This design was run with a modified .lib file in place of the original IHP SG13G2 PDK's. Gate delays, capacitances and power were changed (see the excerpt below), so these are not the results of the original IHP SG13G2. The PDK's .lef, .gds and wire RC files are unchanged.

===== config.mk =====
export PLATFORM = ihp-sg13g2
export DESIGN_NAME = block_serial_subtractor_flat
export DESIGN_NICKNAME = d
export VERILOG_FILES = /design/src/rtl/block_serial_subtractor_if.sv /design/src/rtl/block_serial_subtractor.sv /design/src/flat_wrapper.sv
export SDC_FILE = /design/constraint.sdc
export NUM_CORES = 1
export LEC_CHECK = 0
export ABC_AREA = 1
export BUFFER_PORTS_ARGS = -buffer_cell sg13g2_buf_2
export CORE_MARGIN = 20
export CORE_UTILIZATION = 40
export DETAILED_ROUTE_END_ITERATION = 6
export HOLD_SLACK_MARGIN = 0.12
export LIB_FILES = /design/modified/sg13g2_stdcell_typ_1p20V_25C.lib
export PLACE_DENSITY_LB_ADDON = 0.15
export SYNTH_ARGS = -nofsm -noshare
export SYNTH_HDL_FRONTEND = slang
export SYNTH_SLANG_ARGS = --single-unit

===== constraint.sdc =====
create_clock -name clk -period 0.9 [get_ports clk]
set_input_delay 0.045 -clock clk [delete_from_list [all_inputs] [get_ports clk]]
set_output_delay 0.045 -clock clk [all_outputs]
set_load 0.01 [all_outputs]

===== src/rtl/block_serial_subtractor_if.sv =====
// Operand/result handshake bundle for the block-serial subtractor.
// The upstream/downstream side uses the master modport and the subtractor uses the slave modport.
interface block_serial_subtractor_if #(
    parameter int N = 8
) ();
    logic         in_valid;
    logic         in_ready;
    logic [N-1:0] a;
    logic [N-1:0] b;
    logic         bin;
    logic         out_valid;
    logic         out_ready;
    logic [N-1:0] diff;
    logic         bout;
    logic         ovf;

    modport master (
        output in_valid, a, b, bin, out_ready,
        input  in_ready, out_valid, diff, bout, ovf
    );

    modport slave (
        input  in_valid, a, b, bin, out_ready,
        output in_ready, out_valid, diff, bout, ovf
    );
endinterface


===== src/rtl/block_serial_subtractor.sv =====
// Multi-cycle subtractor computing a - b - bin one BLOCK_SIZE-bit block per clock, LSB first.
// The borrow between blocks is carried in a register, and the result is held until the consumer takes it.
module block_serial_subtractor #(
    parameter int N          = 8,
    parameter int BLOCK_SIZE = 4
) (
    input  logic                        clk,
    input  logic                        rst_n,
    block_serial_subtractor_if.slave    bus
);
    localparam int NUM_BLOCKS = (N + BLOCK_SIZE - 1) / BLOCK_SIZE;
    localparam int W          = NUM_BLOCKS * BLOCK_SIZE;
    localparam int IDX_W      = (NUM_BLOCKS > 1) ? $clog2(NUM_BLOCKS) : 1;

    typedef enum logic [1:0] {IDLE, RUN, DONE} state_t;

    state_t                  state_q;
    logic [W-1:0]            a_q, b_q, acc_q;
    logic                    borrow_q;
    logic [IDX_W-1:0]        idx_q;
    logic [N-1:0]            diff_q;
    logic                    bout_q, ovf_q;
    logic                    in_ready_q, out_valid_q;

    logic [W-1:0]            a_ext, b_ext, acc_d;
    logic [BLOCK_SIZE-1:0]   a_blk, b_blk;
    logic [BLOCK_SIZE:0]     blk_diff;
    logic                    last_blk;
    int                      ofs;

    // Zero-extended operands make the top block uniform; its extra bits never reach diff.
    always_comb begin
        a_ext    = W'(bus.a);
        b_ext    = W'(bus.b);
        ofs      = int'(idx_q) * BLOCK_SIZE;
        a_blk    = a_q[ofs +: BLOCK_SIZE];
        b_blk    = b_q[ofs +: BLOCK_SIZE];
        blk_diff = {1'b0, a_blk} - {1'b0, b_blk} - (BLOCK_SIZE + 1)'(borrow_q);
        acc_d    = acc_q;
        acc_d[ofs +: BLOCK_SIZE] = blk_diff[BLOCK_SIZE-1:0];
        last_blk = (idx_q == IDX_W'(NUM_BLOCKS - 1));
    end

    always_ff @(posedge clk or negedge rst_n) begin
        if (!rst_n) begin
            state_q     <= IDLE;
            a_q         <= '0;
            b_q         <= '0;
            acc_q       <= '0;
            borrow_q    <= 1'b0;
            idx_q       <= '0;
            diff_q      <= '0;
            bout_q      <= 1'b0;
            ovf_q       <= 1'b0;
            in_ready_q  <= 1'b1;
            out_valid_q <= 1'b0;
        end else begin
            case (state_q)
                IDLE: begin
                    if (bus.in_valid && in_ready_q) begin
                        a_q        <= a_ext;
                        b_q        <= b_ext;
                        borrow_q   <= bus.bin;
                        idx_q      <= '0;
                        in_ready_q <= 1'b0;
                        state_q    <= RUN;
                    end
                end
                RUN: begin
                    acc_q    <= acc_d;
                    borrow_q <= blk_diff[BLOCK_SIZE];
                    if (last_blk) begin
                        // Borrow out of the padded top bit equals the borrow out of bit N-1.
                        diff_q      <= acc_d[N-1:0];
                        bout_q      <= blk_diff[BLOCK_SIZE];
                        ovf_q       <= (a_q[N-1] ^ b_q[N-1]) & (a_q[N-1] ^ acc_d[N-1]);
                        out_valid_q <= 1'b1;
                        state_q     <= DONE;
                    end else begin
                        idx_q <= idx_q + 1'b1;
                    end
                end
                DONE: begin
                    if (out_valid_q && bus.out_ready) begin
                        out_valid_q <= 1'b0;
                        in_ready_q  <= 1'b1;
                        state_q     <= IDLE;
                    end
                end
                default: begin
                    state_q     <= IDLE;
                    in_ready_q  <= 1'b1;
                    out_valid_q <= 1'b0;
                end
            endcase
        end
    end

    assign bus.in_ready  = in_ready_q;
    assign bus.out_valid = out_valid_q;
    assign bus.diff      = diff_q;
    assign bus.bout      = bout_q;
    assign bus.ovf       = ovf_q;
endmodule


===== src/flat_wrapper.sv =====
// flat-port wrapper written by rule: the top's interface ports become plain ports
module block_serial_subtractor_flat 
#(
    parameter int N          = 8,
    parameter int BLOCK_SIZE = 4
)
  (clk, rst_n, bus_in_valid, bus_a, bus_b, bus_bin, bus_out_ready, bus_in_ready, bus_out_valid, bus_diff, bus_bout, bus_ovf);
  block_serial_subtractor_if #(.N(N)) bus_i ();
  input  logic clk;
  input  logic rst_n;
  input wire logic [$bits(bus_i.in_valid)-1:0] bus_in_valid;
  input wire logic [$bits(bus_i.a)-1:0] bus_a;
  input wire logic [$bits(bus_i.b)-1:0] bus_b;
  input wire logic [$bits(bus_i.bin)-1:0] bus_bin;
  input wire logic [$bits(bus_i.out_ready)-1:0] bus_out_ready;
  output wire logic [$bits(bus_i.in_ready)-1:0] bus_in_ready;
  output wire logic [$bits(bus_i.out_valid)-1:0] bus_out_valid;
  output wire logic [$bits(bus_i.diff)-1:0] bus_diff;
  output wire logic [$bits(bus_i.bout)-1:0] bus_bout;
  output wire logic [$bits(bus_i.ovf)-1:0] bus_ovf;
  assign bus_i.in_valid = bus_in_valid;
  assign bus_i.a = bus_a;
  assign bus_i.b = bus_b;
  assign bus_i.bin = bus_bin;
  assign bus_i.out_ready = bus_out_ready;
  assign bus_in_ready = bus_i.in_ready;
  assign bus_out_valid = bus_i.out_valid;
  assign bus_diff = bus_i.diff;
  assign bus_bout = bus_i.bout;
  assign bus_ovf = bus_i.ovf;
  block_serial_subtractor #(.N(N), .BLOCK_SIZE(BLOCK_SIZE)) u_core (.clk(clk), .rst_n(rst_n), .bus(bus_i));
endmodule

===== ihp-sg13g2_excerpts/config.mk =====
# Excerpt of ihp-sg13g2/config.mk
# A value set with ?= is a default, which the design's own settings replace.
export DONT_USE_CELLS += \
sg13g2_lgcp_1 \
sg13g2_sighold \
sg13g2_slgcp_1 \
sg13g2_dfrbp_2
export CORE_MARGIN ?= 17.5
export PLACE_DENSITY ?= 0.65
export MIN_ROUTING_LAYER    ?= Metal2
export MAX_ROUTING_LAYER    ?= Metal5

===== ihp-sg13g2_excerpts/tech.lef =====
# Excerpt of ihp-sg13g2/lef/sg13g2_tech.lef
LAYER Metal2
  TYPE ROUTING ;
  DIRECTION VERTICAL ;
  PITCH 0.48 ;
  WIDTH 0.20 ;
END Metal2
LAYER Metal3
  TYPE ROUTING ;
  DIRECTION HORIZONTAL ;
  PITCH 0.42 ;
  WIDTH 0.20 ;
END Metal3
LAYER Metal4
  TYPE ROUTING ;
  DIRECTION VERTICAL ;
  PITCH 0.48 ;
  WIDTH 0.20 ;
END Metal4
LAYER Metal5
  TYPE ROUTING ;
  DIRECTION HORIZONTAL ;
  PITCH 0.42 ;
  WIDTH 0.20 ;
END Metal5
# Excerpt of ihp-sg13g2/lef/sg13g2_stdcell.lef
SITE CoreSite
  CLASS CORE ;
  SIZE 0.48 BY 3.78 ;
END CoreSite

===== ihp-sg13g2_excerpts/setRC.tcl =====
# Excerpt of ihp-sg13g2/setRC.tcl
# Resistance in kohm and capacitance in pF, per um of wire. Final timing uses extracted values instead.
set_layer_rc -layer Metal2 -resistance 2.53519E-03 -capacitance 1.69121E-04
set_layer_rc -layer Metal3 -resistance 1.54329E-03 -capacitance 1.82832E-04
set_layer_rc -layer Metal4 -resistance 6.31424E-04 -capacitance 1.66454E-04
set_layer_rc -layer Metal5 -resistance 6.84051E-04 -capacitance 8.57431E-05
set_wire_rc -signal -resistance 2.07259E-03 -capacitance 1.73072E-04
set_wire_rc -clock -resistance 2.48603E-03 -capacitance 1.44812E-04

===== ihp-sg13g2_excerpts/modified/cells.lib =====
/* modified .lib (not the original values) */
/* An excerpt, not the whole library; the values are the modified ones that the flow read. Cells:
   for some kinds of gate, the type with the most total area after synthesis (run 1). Some cells of
   the worst setup path after synthesis (run 1) are included. Delay tables are given for some arcs
   of that path, cut to the rows and columns near its slews and loads. The other tables are samples,
   cut to their first index points. Other cells, attributes and tables are omitted. */
/* /design/modified/sg13g2_stdcell_typ_1p20V_25C.lib (modified) */
library (sg13g2_stdcell_typ_1p20V_25C) {
  delay_model : table_lookup;
  capacitive_load_unit (1,pf);
  leakage_power_unit : "1pW";
  time_unit : "1ns";
  voltage_unit : "1V";
  nom_voltage : 1.2;
  power_lut_template (POWER_7x7ds1) {
    variable_1 : input_transition_time;
    variable_2 : total_output_net_capacitance;
  }
  lu_table_template (TIMING_DELAY_7x7ds1) {
    variable_1 : input_net_transition;
    variable_2 : total_output_net_capacitance;
  }
  power_lut_template (passive_POWER_7x1ds1) {
    variable_1 : input_transition_time;
  }
  cell (sg13g2_a21o_1) {
    area : 12.7008;
    cell_leakage_power : 129.803;
    pin (X) {
      direction : "output";
      function : "((A1*A2)+B1)";
      timing () {
        related_pin : "A1";
        timing_sense : positive_unate;
        timing_type : combinational;
        cell_rise (TIMING_DELAY_7x7ds1) {
          index_1 ("0.0186, 0.0966, 0.174");
          index_2 ("0.001, 0.0234");
          values ( \
            "0.0605765, 0.113595", \
            "0.0874822, 0.140594", \
            "0.10655, 0.160504" \
          );
        }
      }
    }
    pin (A1) {
      direction : "input";
      capacitance : 0.00296216;
    }
    pin (A2) {
      direction : "input";
      capacitance : 0.00306;
    }
    pin (B1) {
      direction : "input";
      capacitance : 0.00286848;
    }
  }
  cell (sg13g2_buf_8) {
    area : 23.5872;
    cell_leakage_power : 803.52;
    pin (X) {
      direction : "output";
      function : "A";
      timing () {
        related_pin : "A";
        timing_sense : positive_unate;
        timing_type : combinational;
        cell_fall (TIMING_DELAY_7x7ds1) {
          index_1 ("0.0186, 0.0966");
          index_2 ("0.001, 0.1872");
          values ( \
            "0.0573671, 0.117011", \
            "0.0911802, 0.151925" \
          );
        }
      }
    }
    pin (A) {
      direction : "input";
      capacitance : 0.00899407;
    }
  }
  cell (sg13g2_dfrbpq_1) {
    area : 48.9888;
    cell_leakage_power : 316.52;
    pin (Q) {
      direction : "output";
      function : "IQ";
      timing () {
        related_pin : "CLK";
        timing_sense : non_unate;
        timing_type : rising_edge;
        cell_fall (TIMING_DELAY_7x7ds1) {
          index_1 ("0.0186, 0.0966");
          index_2 ("0.001, 0.0234");
          values ( \
            "0.0771425, 0.104559", \
            "0.095947, 0.123426" \
          );
        }
      }
    }
    pin (CLK) {
      direction : "input";
      capacitance : 0.00407143;
      internal_power () {
        rise_power (passive_POWER_7x1ds1) {
          index_1 ("0.0186, 0.0966");
          values ( \
            "0.0118201, 0.0114067" \
          );
        }
      }
    }
    pin (D) {
      direction : "input";
      capacitance : 0.00208684;
    }
    pin (RESET_B) {
      direction : "input";
      capacitance : 0.00747739;
    }
    ff (IQ,IQN) {
      clear : "RESET_B'";
      clocked_on : "CLK";
      next_state : "D";
    }
  }
  cell (sg13g2_inv_1) {
    area : 5.4432;
    cell_leakage_power : 86.3144;
    pin (Y) {
      direction : "output";
      function : "!(A)";
      timing () {
        related_pin : "A";
        timing_sense : negative_unate;
        timing_type : combinational;
        cell_fall (TIMING_DELAY_7x7ds1) {
          index_1 ("0.0186, 0.0966");
          index_2 ("0.001, 0.0234, 0.039");
          values ( \
            "0.0105384, 0.0382385, 0.0565022", \
            "0.0210326, 0.0624605, 0.0824055" \
          );
        }
      }
    }
    pin (A) {
      direction : "input";
      capacitance : 0.00369901;
    }
  }
  cell (sg13g2_mux2_1) {
    area : 18.144;
    cell_leakage_power : 268.51;
    pin (X) {
      direction : "output";
      function : "(!S*A0)+(S*A1)";
      timing () {
        related_pin : "A0";
        timing_sense : positive_unate;
        timing_type : combinational;
        cell_rise (TIMING_DELAY_7x7ds1) {
          index_1 ("0.0186, 0.0966, 0.174");
          index_2 ("0.001, 0.0234, 0.039");
          values ( \
            "0.0583219, 0.110455, 0.143224", \
            "0.0845385, 0.136917, 0.169757", \
            "0.102379, 0.155416, 0.188362" \
          );
        }
      }
      internal_power () {
        related_pin : "S";
        rise_power (POWER_7x7ds1) {
          index_1 ("0.0186, 0.0966");
          index_2 ("0.001, 0.0234, 0.039");
          values ( \
            "0.0130705, 0.0136186, 0.0136582", \
            "0.012939, 0.0134593, 0.0135434" \
          );
        }
      }
    }
    pin (A0) {
      direction : "input";
      capacitance : 0.00380935;
    }
    pin (A1) {
      direction : "input";
      capacitance : 0.00395192;
    }
    pin (S) {
      direction : "input";
      capacitance : 0.00691892;
    }
  }
  cell (sg13g2_nand2_1) {
    area : 7.2576;
    cell_leakage_power : 80.4331;
    pin (Y) {
      direction : "output";
      function : "!(A*B)";
      timing () {
        related_pin : "A";
        timing_sense : negative_unate;
        timing_type : combinational;
        cell_rise (TIMING_DELAY_7x7ds1) {
          index_1 ("0.0186, 0.0966, 0.174");
          index_2 ("0.001, 0.0234");
          values ( \
            "0.0118134, 0.0451674", \
            "0.0227269, 0.0673468", \
            "0.0281732, 0.0849202" \
          );
        }
        cell_fall (TIMING_DELAY_7x7ds1) {
          index_1 ("0.0186, 0.0966");
          index_2 ("0.001, 0.0234");
          values ( \
            "0.0156776, 0.0645538", \
            "0.0275242, 0.0861115" \
          );
        }
      }
      internal_power () {
        related_pin : "B";
        rise_power (POWER_7x7ds1) {
          index_1 ("0.0186, 0.0966");
          index_2 ("0.001, 0.0234, 0.039");
          values ( \
            "0.0033184, 0.00356939, 0.0035274", \
            "0.00305888, 0.00333781, 0.00334665" \
          );
        }
      }
    }
    pin (A) {
      direction : "input";
      capacitance : 0.00346312;
    }
    pin (B) {
      direction : "input";
      capacitance : 0.00357374;
    }
  }
  cell (sg13g2_nor2_1) {
    area : 7.2576;
    cell_leakage_power : 82.9235;
    pin (Y) {
      direction : "output";
      function : "!(A+B)";
      timing () {
        related_pin : "A";
        timing_sense : negative_unate;
        timing_type : combinational;
        cell_rise (TIMING_DELAY_7x7ds1) {
          index_1 ("0.0186, 0.0966");
          index_2 ("0.001, 0.0234");
          values ( \
            "0.0343973, 0.141792", \
            "0.0538007, 0.167313" \
          );
        }
      }
    }
    pin (A) {
      direction : "input";
      capacitance : 0.00328393;
    }
    pin (B) {
      direction : "input";
      capacitance : 0.00315258;
    }
  }
  cell (sg13g2_o21ai_1) {
    area : 9.072;
    cell_leakage_power : 173.497;
    pin (Y) {
      direction : "output";
      function : "!((A1+A2)*B1)";
      timing () {
        related_pin : "A1";
        timing_sense : negative_unate;
        timing_type : combinational;
        cell_rise (TIMING_DELAY_7x7ds1) {
          index_1 ("0.0186, 0.0966");
          index_2 ("0.001, 0.0234, 0.039");
          values ( \
            "0.0367628, 0.122995, 0.182041", \
            "0.0524416, 0.140818, 0.20002" \
          );
        }
      }
    }
    pin (A1) {
      direction : "input";
      capacitance : 0.0034727;
    }
    pin (A2) {
      direction : "input";
      capacitance : 0.00344082;
    }
    pin (B1) {
      direction : "input";
      capacitance : 0.00330592;
    }
  }
  cell (sg13g2_or2_1) {
    area : 9.072;
    cell_leakage_power : 105.703;
    pin (X) {
      direction : "output";
      function : "(A+B)";
      timing () {
        related_pin : "A";
        timing_sense : positive_unate;
        timing_type : combinational;
        cell_rise (TIMING_DELAY_7x7ds1) {
          index_1 ("0.0186, 0.0966, 0.174");
          index_2 ("0.001, 0.0234");
          values ( \
            "0.0326927, 0.0709578", \
            "0.0542476, 0.0928162", \
            "0.0681483, 0.107221" \
          );
        }
      }
    }
    pin (A) {
      direction : "input";
      capacitance : 0.00246875;
    }
    pin (B) {
      direction : "input";
      capacitance : 0.00229712;
    }
  }
  cell (sg13g2_xnor2_1) {
    area : 14.5152;
    cell_leakage_power : 148.023;
    pin (Y) {
      direction : "output";
      function : "!(A^B)";
      timing () {
        related_pin : "A";
        timing_sense : non_unate;
        timing_type : combinational;
        cell_rise (TIMING_DELAY_7x7ds1) {
          index_1 ("0.0186, 0.0966, 0.174");
          index_2 ("0.001, 0.0234");
          values ( \
            "0.0446048, 0.15286", \
            "0.067189, 0.179238", \
            "0.0812187, 0.202021" \
          );
        }
      }
    }
    pin (A) {
      direction : "input";
      capacitance : 0.00798294;
    }
    pin (B) {
      direction : "input";
      capacitance : 0.0072254;
    }
  }
}

(results with the modified .lib)
* Word-level counts from Yosys, hierarchy flattened
Index checks and enable logic that the tools add are counted.
Storage, ports and cells: register bits 40, bits of input ports 21, output and inout port bits 12, word-level logic and storage cells 54
Cells by class: $add $sub $neg 4, equal/unequal tests 5, shift-type cells 4, muxes and demuxes 15, bitwise gates (word level) 5, reduce and logical (&&, ||, !) cells 10
Operators with widths (count):
- $neg A3 Y33 | 1
- $shift A4 B33 Y8 const A | 1
- $shiftx A4 B33 Y8 | 1
- $shiftx A8 B4 Y4 | 2
- $reduce_and A3 Y1 | 3
- $bwmux W8 | 1
- $mux W1 | 6
- $mux W2 | 3
- $ne A2 B1 Y1 const B | 3
- $pmux W1 S3 | 2
- $pmux W2 S3 | 1
- $reduce_and A2 Y1 | 3
- $sub A4 B4 Y5 | 1
- $sub A5 B1 Y5 | 1
- $pmux W1 S2 | 2
- $eq A2 B1 Y1 const B | 1
- $eq A2 B2 Y1 const B | 1
- $logic_and A1 B1 Y1 | 2
- $logic_not A2 Y1 | 1
- $not A1 Y1 | 2
- $reduce_bool A2 Y1 | 1
- $xor A1 B1 Y1 | 2
- $add A1 B1 Y1 const B | 1
- $and A1 B1 Y1 | 1

* Logic depth before layout (Yosys ltp)
Gate-level depths: netlist (run 1).
word-level depth 7, mapped depth 17, depth with buffers taken out 16

* Least setup slack after synthesis (run 1)
Ideal clock, no wire load.
path type reg2reg, start point reg u_core.idx_q, end point reg u_core.ovf_q (netlist: u_core.bus.ovf), library setup time 58 ps, data arrival time 592 ps, required time 842 ps, path slack 250 ps, stages on the path, launching flop included 14, buffers on the path 1, clock period less this slack 650 ps, cell sequence dfrbpq_1 buf_8 o21ai_1 nand3_1 nand3_1 inv_1 o21ai_1 nand2_2 nand3_1 nand3_1 nand2_1 nand2_1 nand3_1 nand2_1
On the way: cells in the longest elaborated chain, start to end 7, elaborated cells on any way between the ends 11, classes of those cells add/sub: 3; shift: 4; mux: 1; bitwise: 2; reduce/logical: 1
RTL lines:
- start, declared | RTL line block_serial_subtractor.sv:20 | logic [IDX_W-1:0] idx_q;
- start signal, assigned | RTL line block_serial_subtractor.sv:80 | idx_q <= idx_q + 1'b1;
- $shiftx A8 B4 Y4 (on tied branches) | RTL line block_serial_subtractor.sv:36, block_serial_subtractor.sv:37
- $sub A4 B4 Y5 | RTL line block_serial_subtractor.sv:38 | blk_diff = {1'b0, a_blk} - {1'b0, b_blk} - (BLOCK_SIZE + 1)'(borrow_q);
- $sub A5 B1 Y5 | RTL line block_serial_subtractor.sv:38
- $shiftx A4 B33 Y8 | RTL line block_serial_subtractor.sv:40 | acc_d[ofs +: BLOCK_SIZE] = blk_diff[BLOCK_SIZE-1:0];
- $bwmux W8 | RTL line block_serial_subtractor.sv:40
- $xor A1 B1 Y1 | RTL line block_serial_subtractor.sv:76 | ovf_q <= (a_q[N-1] ^ b_q[N-1]) & (a_q[N-1] ^ acc_d[N-1]);
- $and A1 B1 Y1 | RTL line block_serial_subtractor.sv:76
- end signal, assigned | RTL line block_serial_subtractor.sv:76
- end, declared | RTL line block_serial_subtractor.sv:22 | logic bout_q, ovf_q;
Several ways; a longest one is shown, not always the timed one. A chain may end at the register's enable or synchronous reset.

* Worst setup path in the final report (run 1)
start point in bus_in_valid, end point reg u_core.borrow_q
On the way: cells in the longest elaborated chain, start to end 3
RTL lines:
- start, declared | RTL line flat_wrapper.sv:11 | input wire logic [$bits(bus_i.in_valid)-1:0] bus_in_valid;
- $logic_and A1 B1 Y1 | RTL line block_serial_subtractor.sv:60 | if (bus.in_valid && in_ready_q) begin
- $ne A2 B1 Y1 (no line)
- $reduce_and A2 Y1 (no line)
- end signal, assigned | RTL line block_serial_subtractor.sv:63 | borrow_q <= bus.bin;
- end signal, assigned | RTL line block_serial_subtractor.sv:71 | borrow_q <= blk_diff[BLOCK_SIZE];
- end, declared | RTL line block_serial_subtractor.sv:19 | logic borrow_q;
No other way between the ends.

* Cells and area after synthesis (run 1), for the excerpt's cell types
Instances and area:
- dfrbpq_1 | count 39, total area 1910.6 µm²
- mux2_1 | count 18, total area 326.6 µm²
- nand2_1 | count 41, total area 297.6 µm²
- o21ai_1 | count 30, total area 272.2 µm²
- inv_1 | count 20, total area 108.9 µm²
- buf_8 | count 3, total area 70.8 µm²
- a21o_1 | count 2, total area 25.4 µm²
- xnor2_1 | count 1, total area 14.5 µm²
- or2_1 | count 1, total area 9.1 µm²
- nor2_1 | count 1, total area 7.3 µm²
- types not in the excerpt (11) | count 36, total area 350.2 µm²
- all cells | count 192, total area 3392.9 µm²

* Worst setup path after synthesis (run 1), arc by arc
Ideal clock, no wire load.
Launch: path type reg2reg, clock arrival at the launching flip-flop 0.0000 ns
Arcs:
- dfrbpq_1 | arc CLK to Q, transitions rise to fall, slew at the input 0.0000 ns, fanout 1, output load 0.0088 pF, cell delay 0.0822 ns, arrival at the output 0.0822 ns
- buf_8 | arc A to X, transitions fall to fall, slew at the input 0.0185 ns, fanout 10, output load 0.0372 pF, cell delay 0.0689 ns, arrival at the output 0.1512 ns
- o21ai_1 | arc A1 to Y, transitions fall to rise, slew at the input 0.0267 ns, fanout 2, output load 0.0118 pF, cell delay 0.0799 ns, arrival at the output 0.2310 ns
- nand3_1 | arc C to Y, transitions rise to fall, slew at the input 0.0829 ns, fanout 2, output load 0.0068 pF, cell delay 0.0597 ns, arrival at the output 0.2907 ns
- nand3_1 | arc A to Y, transitions fall to rise, slew at the input 0.0434 ns, fanout 2, output load 0.0075 pF, cell delay 0.0278 ns, arrival at the output 0.3185 ns
- inv_1 | arc A to Y, transitions rise to fall, slew at the input 0.0293 ns, fanout 1, output load 0.0032 pF, cell delay 0.0149 ns, arrival at the output 0.3334 ns
- o21ai_1 | arc A2 to Y, transitions fall to rise, slew at the input 0.0100 ns, fanout 3, output load 0.0127 pF, cell delay 0.0755 ns, arrival at the output 0.4089 ns
- nand2_2 | arc A to Y, transitions rise to fall, slew at the input 0.0882 ns, fanout 2, output load 0.0100 pF, cell delay 0.0363 ns, arrival at the output 0.4452 ns
- nand3_1 | arc A to Y, transitions fall to rise, slew at the input 0.0279 ns, fanout 2, output load 0.0074 pF, cell delay 0.0247 ns, arrival at the output 0.4699 ns
- nand3_1 | arc B to Y, transitions rise to fall, slew at the input 0.0271 ns, fanout 2, output load 0.0068 pF, cell delay 0.0476 ns, arrival at the output 0.5175 ns
- nand2_1 | arc A to Y, transitions fall to rise, slew at the input 0.0433 ns, fanout 1, output load 0.0035 pF, cell delay 0.0194 ns, arrival at the output 0.5369 ns
- nand2_1 | arc A to Y, transitions rise to fall, slew at the input 0.0154 ns, fanout 1, output load 0.0034 pF, cell delay 0.0204 ns, arrival at the output 0.5573 ns
- nand3_1 | arc A to Y, transitions fall to rise, slew at the input 0.0164 ns, fanout 1, output load 0.0035 pF, cell delay 0.0166 ns, arrival at the output 0.5740 ns
- nand2_1 | arc A to Y, transitions rise to fall, slew at the input 0.0211 ns, fanout 1, output load 0.0021 pF, cell delay 0.0185 ns, arrival at the output 0.5925 ns
End of the path: data arrival time 0.5925 ns, required time 0.8424 ns, path slack 0.2499 ns

(results with the modified .lib)
==> results of run 1 <==
Yosys cell counts:
library cell	instances
nand2_1	41
dfrbpq_1	39
o21ai_1	30
inv_1	20
mux2_1	18
nand2b_1	14
nand3_1	9
buf_8	3
nand2_2	3
a21o_1	2
buf_1	2
nand3b_1	2
a21oi_1	1
a21oi_2	1
buf_2	1
buf_4	1
inv_2	1
nor2_1	1
or2_1	1
xnor2_1	1
xor2_1	1
metal layers:
layer | global-route usage [%] | vias to the layer above
Metal3 | 7.30 | 34
Metal4 | 0.269 | 2
Metal5 | 0 | -
Metal1 | - | 797
Metal2 | 12.4 | 616
where the power goes:
part	internal [W]	total [W]	switching, W
Clock	0.000543	0.00100	0.000461
Sequential	0.00380	0.00415	0.000347
Combinational	0.00219	0.00393	0.00174
Total	0.00654	0.00908	0.00254
worst paths after layout:
| check | startpoint | end | cells after the start | slack [ns] |
|---|---|---|---|---|
| max | bus_in_valid | u_core.borrow_q | 11 | 0.08 |
| min | u_core.bus.diff[0] | u_core.bus.diff[0] | 2 | 0.14 |
| max reg2reg | u_core.state_q[0] | u_core.borrow_q | 9 | 0.14 |
| min reg2reg | u_core.bus.diff[0] | u_core.bus.diff[0] | 2 | 0.14 |
| max in group asynchronous | rst_n | u_core.b_q[5] | 2 | 0.61 |
| min in group asynchronous | rst_n | u_core.b_q[6] | 2 | 0.15 |
state kept, by name, summed over array words and instances, names as in the netlist:
register	count
u_core.b_q	8
u_core.borrow_q	1
u_core.bus.out_valid	1
u_core.bus.bout	1
u_core.a_q	8
u_core.state_q	2
u_core.acc_q	7
u_core.bus.diff	8
u_core.idx_q	1
u_core.bus.in_ready	1
u_core.bus.ovf	1
stage by stage:
step / area [um^2] / setup slack [ns] / total power, W
after floorplan: 3390 / 0.250 / 0.00735
after global placement: 3710 / 0.209 / 0.00800
after detailed placement: 3710 / 0.184 / 0.00804
after CTS: 4180 / 0.108 / 0.00916
after global routing: 4180 / 0.0748 / 0.00964
final: 4180 / 0.0847 / 0.00908
final cells by class:
| cell class | instances | area, um^2 | area share (%) |
|---|---|---|---|
| inverters | 21 | 116 | 2.78 |
| repair buffers | 68 | 753 | 18.0 |
| multi-input cells | 125 | 1260 | 30.1 |
| clock buffers | 10 | 145 | 3.47 |
| flip-flops and latches | 39 | 1910 | 45.7 |
worst max-delay path: stages:
cell and delay, ns:
dlygate4sd3_1 0.31, buf_2 0.06, nand2_1 0.03, nand2_1 0.03
nand2_1 0.03, inv_1 0.03, o21ai_1 0.03, dlygate4sd3_1 0.34
inv_1 0.02, o21ai_1 0.02, o21ai_1 0.02
cell usage in the layout, fill, tap and decap left out, types with 2 or more instances in the layout:
| cell type | n |
|---|---|
| inv_1 | 20 |
| a21o_1 | 2 |
| o21ai_1 | 30 |
| dlygate4sd3_1 | 20 |
| nand2_2 | 3 |
| nand2b_1 | 14 |
| mux2_1 | 18 |
| dfrbpq_1 | 39 |
| nand3b_1 | 2 |
| buf_2 | 34 |
| nand2_1 | 41 |
| buf_4 | 10 |
| nand3_1 | 9 |
| buf_1 | 13 |
cells by family after synthesis:
kind of cell           count (synthesis)  synth area share (%)
AND/OR/NAND/NOR                       71                  17.1
flip-flops                            39                  56.3
AO/OA/AOI/OAI                         34                  9.47
buffers and inverters                 28                  6.63
multiplexers                          18                  9.63
XOR/XNOR                               2                 0.856
==> flow_summary.json, run 1 <==
{
  "powerDensity_mw_per_mm2": 2170,
  "start_util_pct": 42.6,
  "dp_cells": 233,
  "drtIter0Drc": 83,
  "layout-drive-gt1-share_pct": 19.0,
  "synth_cell_types": 21,
  "maxSlewHeadroom_pct": 89.1,
  "cts_root_buf": "buf_4",
  "crit_type": "input port to flip-flop",
  "area_growth_pct": 23.3,
  "grt_max_degree": 9,
  "synth_area_mm2": 0.00339,
  "final_nets": 285,
  "crit_arrival_ns": 0.97,
  "drv_fanout": 0,
  "n_fill_cell": 455,
  "num_antenna_cells": 0,
  "hp-class": "flip-flop to flip-flop",
  "grt_pass1_wl_um": 9020,
  "startpoint_type": "input port",
  "grt_setup_unrepaired": "no",
  "endpoint_kind": "flip-flop",
  "drt-metal2-wl_um": 3160,
  "antenna_found_initial": 0,
  "yosys-top-cells-area": "dfrbpq_1 (56%), mux2_1 (9.6%), nand2_1 (8.8%), o21ai_1 (8.0%), nand2b_1 (3.7%)",
  "ys_seq_elements": 39,
  "core_area_mm2": 0.00797,
  "nWellTaps": 0,
  "io_pins": 33,
  "postRouteAntennaNets": 0,
  "finalCritPeriodShare_pct": 90.6,
  "vias_per_cell": 5.51,
  "max_freq_mhz": 1230,
  "hold_slack_ns": 0.143,
  "synth.top_cell.area_share_pct": 56.3,
  "htreeDepth": 3,
  "grt.overflow.total": 0,
  "leakage_nw": 251,
  "clk_latency_ns": 0.21,
  "crit_path_max_fanout": 3,
  "ir_drop_v": 0.0117,
  "cts_tree": "done",
  "clockBufferDepth": 2,
  "die_area_mm2": 0.0175,
  "layout_min_cycle_time_ns": 0.815,
  "yosysWarningCount": 1,
  "die_x_um": 132,
  "finalWirelength_um": 5830,
  "fin_skew_ns": 0.00384,
  "setup_tns_ns": 0,
  "cts_resized": 0,
  "outcome": "finished, final reports clean",
  "finalMaxSlewViolations": 0,
  "drc": 0,
  "grt_pass1_vias": 1457,
  "track_usage_pct": 4.82,
  "syn-num-nets": 213,
  "metal4WireLength_um": 202,
  "yosysSeqAreaShare_pct": 56.3,
  "synthCells": 192,
  "num_vias": 1449,
  "final_util_pct": 52.5,
  "top_layer": "Metal5",
  "final_cells": 263,
  "cp.required_ns": 1.05,
  "finalHoldViolCount": 0,
  "maxCapViolCount": 0,
  "route.detailed.wl_per_inst_um": 22.2,
  "synth_area_per_cell_um2": 17.7,
  "dr.pass1.iters": 4,
  "synth_top_area_cell": "dfrbpq_1",
  "dp_hpwl_um": 4440,
  "post-cts-setup-buffer-count": 0,
  "wl_metal3_um": 2460,
  "portBuffers": 32,
  "tightest_slew_ns": 0.274,
  "cts_made_buffers": 9,
  "routabilityCongestion": 0.487,
  "row_count": 23,
  "die_h_um": 132,
  "clock_sinks": 39,
  "ctsHoldBuffers": 20,
  "setup_viol": 0,
  "clk_pin_slew_ns": 0.04
}
Power figures use the tool's default switching activity.
==> run 2, diff against run 1 <==
--- a/config.mk
+++ b/config.mk
@@ -7,7 +7,7 @@
 export LEC_CHECK = 0
 export ABC_AREA = 1
 export BUFFER_PORTS_ARGS = -buffer_cell sg13g2_buf_2
-export CORE_MARGIN = 20
+export CORE_MARGIN = 35
 export CORE_UTILIZATION = 40
 export DETAILED_ROUTE_END_ITERATION = 6
 export HOLD_SLACK_MARGIN = 0.12
(results with the modified .lib)
==> run 2 against run 1 <==
Critical path type unchanged. Hold slack got worse by 0.00059 ns. Largest power group unchanged. Sequential power is essentially flat. Via count down 2.7%. Final cell count rose by 0.76%. First-iteration DRC count fell by 49%. Maximum frequency fell by 3.1%. Utilization up 0.11 points. Largest cell class unchanged. Non-clock buffer count increased by 2.
==> flow_summary.json, run 2 (synthesized netlist as in run 1, its figures left out) <==
{
  "die_area_mm2": 0.0263,
  "io_pins": 33,
  "start_util_pct": 42.6,
  "hold_slack_ns": 0.142,
  "ctsHoldBuffers": 21,
  "worst_slack_ns": 0.0584,
  "pwr-share-seq_pct": 45.6,
  "outcome": "finished, final reports clean",
  "p_sw_w": 0.00256,
  "r2r_end": "u_core.borrow_q",
  "p_total_w": 0.00907,
  "grt_pass1_wl_um": 9460,
  "grt_setup_unrepaired": "no",
  "crit_arrival_ns": 0.98,
  "post-cts-setup-buffer-count": 0,
  "clockBufferDepth": 2,
  "dr.pass1.iters": 4,
  "fin_skew_ns": 0.00228,
  "holdPathEnd": "u_core.bus.diff[4]",
  "clk_latency_ns": 0.20,
  "drtIter0Drc": 42,
  "cp.required_ns": 1.04,
  "grt.overflow.total": 0,
  "dp_hpwl_um": 4850,
  "drc": 0,
  "reg2reg_depth": 9,
  "cpPeakStageDelay_ns": 0.34,
  "holdPathStages": 2,
  "cts_resized": 0,
  "crit_path_max_fanout": 3,
  "setup_viol": 0,
  "num_antenna_cells": 0,
  "track_usage_pct": 3.31,
  "fin_area_mm2": 0.00419,
  "metal4WireLength_um": 158,
  "worstHoldStart": "u_core.bus.diff[4]",
  "area_growth_pct": 23.5,
  "htreeDepth": 3,
  "worstPathCellList": "dlygate4sd3_1 > buf_2 > nand2_1 > nand2_1 > nand2_1 > inv_1 > o21ai_1 > dlygate4sd3_1 > inv_1 > o21ai_1 > o21ai_1",
  "cts_root_buf": "buf_4",
  "finalWirelength_um": 6370,
  "num_vias": 1410,
  "finalCritPeriodShare_pct": 93.5,
  "pre_cts_ws_ns": 0.164,
  "placed_area_mm2": 0.00370,
  "p_clk_share_pct": 11.2,
  "ir_drop_v": 0.0184,
  "n_fill_cell": 455,
  "layout_common_cells": "nand2_1 (41), dfrbpq_1 (39), buf_2 (35)",
  "timing.rr.start": "u_core.state_q[0]",
  "drt-metal2-wl_um": 3470,
  "portBuffers": 32,
  "crit_type": "input port to flip-flop",
  "internal_power_w": 0.00651,
  "maxSlewHeadroom_pct": 89.3,
  "max_freq_mhz": 1190,
  "critical_path.slowest_cell": "dlygate4sd3_1",
  "cts_made_buffers": 9,
  "route.detailed.wl_per_inst_um": 24.0,
  "antenna_found_initial": 0,
  "grt_max_degree": 9,
  "power_frac_comb_pct": 43.3,
  "postRouteAntennaNets": 0,
  "clock_sinks": 39,
  "maxCapViolCount": 0,
  "row_count": 23,
  "layout-drive-gt1-share_pct": 18.9,
  "final_nets": 287,
  "vias_per_cell": 5.32,
  "finalHoldViolCount": 0,
  "hp-class": "flip-flop to flip-flop",
  "mostFrequentLayoutCell": "nand2_1",
  "cts_tree": "done",
  "drv_fanout": 0,
  "routabilityCongestion": 0.501,
  "core_area_mm2": 0.00797,
  "setup_tns_ns": 0,
  "endpoint_kind": "flip-flop",
  "die_x_um": 162,
  "grt_pass1_vias": 1430,
  "startpoint_type": "input port",
  "tightest_slew_ns": 0.268,
  "switching_share_pct": 28.2,
  "ff2ff_setup_slack_ns": 0.13,
  "finalMaxSlewViolations": 0,
  "leakage_nw": 250,
  "clk_pin_slew_ns": 0.04,
  "powerDensity_mw_per_mm2": 2160,
  "die_h_um": 162,
  "layout_min_cycle_time_ns": 0.842,
  "nWellTaps": 0,
  "wl_metal3_um": 2750
}
[run 2: cell count changes in the layout (fill, tap and decap cells not counted), sizes merged]
cell / previous run / this run
buf: 58 / 59
dlygate4sd3: 20 / 21
[run 2: how the worst max path moves through the flow]
| stage | start | to | slack (ns) | cells past startpoint |
|---|---|---|---|---|
| 6_report | bus_in_valid | u_core.borrow_q | 0.06 | 11 |
| 2_1_floorplan | u_core.idx_q | u_core.bus.ovf | 0.25 | 13 |
| 4_1_cts | bus_in_valid | u_core.borrow_q | 0.07 | 11 |
| 3_3_place_gp | u_core.idx_q | u_core.borrow_q | 0.17 | 12 |
| 3_5_place_dp | u_core.idx_q | u_core.borrow_q | 0.16 | 12 |
| 5_1_grt | bus_in_valid | u_core.borrow_q | 0.05 | 11 |
[run 2: through the flow]
stage	util [%]	std cells
detailed placement	46.5	234
global route	52.6	265
finish	52.6	265
CTS	52.6	265
floorplan	-	192
global placement	46.5	234
[run 2: power by group through the flow]
stage | sequential [W] | clock, W | combinational [W]
final | 0.00413 | 0.00101 | 0.00392
after global routing | 0.00420 | 0.00110 | 0.00428
after CTS | 0.00415 | 0.00105 | 0.00395
after detailed placement | 0.00417 | 0 | 0.00384
after global placement | 0.00417 | 0 | 0.00381
after floorplan | 0.00411 | 0 | 0.00323
[run 2: per-layer routing]
metal	vias up	share of wire [%]	GRT usage (%)
Metal2	582	54	8.11
Metal4	0	2.5	0
Metal5	-	0	0
Metal3	22	43	5.40
Metal1	806	-	-
[run 2: worst max-delay path: cells and delay by family]
family	cells	cell delay, ns
AND/OR/NAND/NOR	3	0.08
buffers and inverters	5	0.77
AO/OA/AOI/OAI	3	0.08
[run 2: final cells by class]
class                      instances  area, um^2  area share (%)
sequential                        39        1910            45.6
inverter                          21         116            2.77
timing repair buffer              70         762            18.2
multi-input combinational        125        1260            30.0
clock buffer                      10         145            3.46
==> run 3, diff against run 2 <==
--- a/config.mk
+++ b/config.mk
@@ -8,7 +8,7 @@
 export ABC_AREA = 1
 export BUFFER_PORTS_ARGS = -buffer_cell sg13g2_buf_2
 export CORE_MARGIN = 35
-export CORE_UTILIZATION = 40
+export CORE_UTILIZATION = 55
 export DETAILED_ROUTE_END_ITERATION = 6
 export HOLD_SLACK_MARGIN = 0.12
 export LIB_FILES = /design/modified/sg13g2_stdcell_typ_1p20V_25C.lib
(results with the modified .lib)
==> run 3 against run 2 <==
Register-to-register slack worse by 0.02 ns. Final cell count shrank 1.5%. Clock power is essentially flat. Wire length fell by 2.1%. Sequential share of layout area grew 0.28 points.
==> flow_summary.json, run 3 (synthesized netlist as in run 1, its figures left out) <==
{
  "hp-class": "flip-flop to flip-flop",
  "endpoint_kind": "flip-flop",
  "route.detailed.wl_per_inst_um": 23.9,
  "cp.required_ns": 1.05,
  "tightest_slew_ns": 0.264,
  "startpoint_type": "input port",
  "pwr-share-seq_pct": 45.6,
  "internal_power_w": 0.00653,
  "layout-drive-gt1-share_pct": 18.8,
  "critical_path.slowest_cell": "dlygate4sd3_1",
  "maxCapViolCount": 0,
  "antenna_found_initial": 0,
  "dp_hpwl_um": 4870,
  "track_usage_pct": 4.02,
  "num_antenna_cells": 0,
  "p_sw_w": 0.00256,
  "finalMaxSlewViolations": 0,
  "grt_max_degree": 9,
  "cpPeakStageDelay_ns": 0.34,
  "layout_min_cycle_time_ns": 0.837,
  "leakage_nw": 134,
  "worstPathCellList": "dlygate4sd3_1 > buf_2 > nand2_1 > nand2_1 > nand2_1 > inv_1 > o21ai_1 > dlygate4sd3_1 > inv_1 > o21ai_1 > o21ai_1",
  "final_util_pct": 70.4,
  "routabilityCongestion": 0.502,
  "clockBufferDepth": 2,
  "portBuffers": 32,
  "p_clk_share_pct": 11.2,
  "clk_pin_slew_ns": 0.04,
  "power_frac_comb_pct": 43.3,
  "grt_pass1_vias": 1469,
  "setup_tns_ns": 0,
  "powerDensity_mw_per_mm2": 2180,
  "grt_setup_unrepaired": "no",
  "io_pins": 33,
  "die_h_um": 149,
  "dr.pass1.iters": 4,
  "cts_made_buffers": 9,
  "crit_type": "input port to flip-flop",
  "cts_resized": 0,
  "core_area_mm2": 0.00591,
  "clock_sinks": 39,
  "cts_tree": "done",
  "grt.overflow.total": 0,
  "area_growth_pct": 22.8,
  "finalCritPeriodShare_pct": 92.9,
  "htreeDepth": 3,
  "clk_latency_ns": 0.22,
  "row_count": 20,
  "cts_root_buf": "buf_4",
  "crit_path_max_fanout": 3,
  "layout_common_cells": "nand2_1 (41), dfrbpq_1 (39), buf_2 (33)",
  "finalHoldViolCount": 0,
  "outcome": "finished, final reports clean",
  "die_x_um": 149,
  "setup_viol": 0,
  "grt_pass1_wl_um": 9710,
  "die_area_mm2": 0.0221,
  "path_delay_family": "buffers and inverters",
  "ctsHoldBuffers": 20,
  "drtIter0Drc": 113,
  "crit_arrival_ns": 0.99,
  "vias_per_cell": 5.67,
  "path_buf_inv": 5,
  "switching_share_pct": 28.1,
  "start_util_pct": 57.4,
  "postRouteAntennaNets": 0,
  "drc": 0,
  "maxSlewHeadroom_pct": 89.5,
  "drv_fanout": 0,
  "mostFrequentLayoutCell": "nand2_1",
  "finalWirelength_um": 6240,
  "nWellTaps": 0,
  "final_nets": 283,
  "num_vias": 1479,
  "ir_drop_v": 0.0200,
  "post-cts-setup-buffer-count": 0,
  "max_freq_mhz": 1200,
  "fin_skew_ns": 0.00573
}
## run 3: power by group through the flow
stage	Combinational, W	Sequential [W]	Clock [W]
after floorplan	0.00323	0.00411	0
after global placement	0.00378	0.00414	0
after detailed placement	0.00387	0.00418	0
after CTS	0.00397	0.00416	0.00103
after global routing	0.00430	0.00421	0.00110
final	0.00393	0.00414	0.00101
## run 3: metal layers
layer   GRT usage, %  up-vias  wire length (um)
Metal1             -      793                 -
Metal2          10.9      668              3560
Metal3          5.73       18              2600
Metal4             0        0                79
Metal5             0        -                 0
## run 3: final timing paths
kind                                         start                 end  slack, ns  cells past startpoint
min in group asynchronous                    rst_n      u_core.bus.ovf       0.15                      2
worst min-delay path            u_core.bus.diff[4]  u_core.bus.diff[4]       0.14                      2
worst max register to register   u_core.state_q[0]     u_core.borrow_q       0.11                      9
worst min register to register  u_core.bus.diff[4]  u_core.bus.diff[4]       0.14                      2
worst max-delay path                  bus_in_valid     u_core.borrow_q       0.06                     11
max in group asynchronous                    rst_n     u_core.acc_q[2]       0.62                      2
## run 3: stage by stage
step	hold slack (ns)	cells	cell area, um^2	power, W	worst slack, ns
6_report	0.142	261	4170	0.00909	0.0635
5_1_grt	0.152	261	4170	0.00960	0.0273
4_1_cts	0.145	261	4170	0.00916	0.0729
3_5_place_dp	0.139	231	3690	0.00805	0.130
3_3_place_gp	0.137	231	3690	0.00793	0.141
2_1_floorplan	0.0935	192	3390	0.00735	0.250
## run 3: layout make-up
class / count / area (um^2)
Sequential cell: 39 / 1910
Timing Repair Buffer: 66 / 737
Multi-Input combinational cell: 125 / 1260
Clock buffer: 10 / 145
Inverter: 21 / 116
Fill cell: 272 / 1750
## run 3: worst min-delay path: stages (launching register included)
cell and delay, ns:
dfrbpq_1 0.09, nand2_1 0.02, o21ai_1 0.02
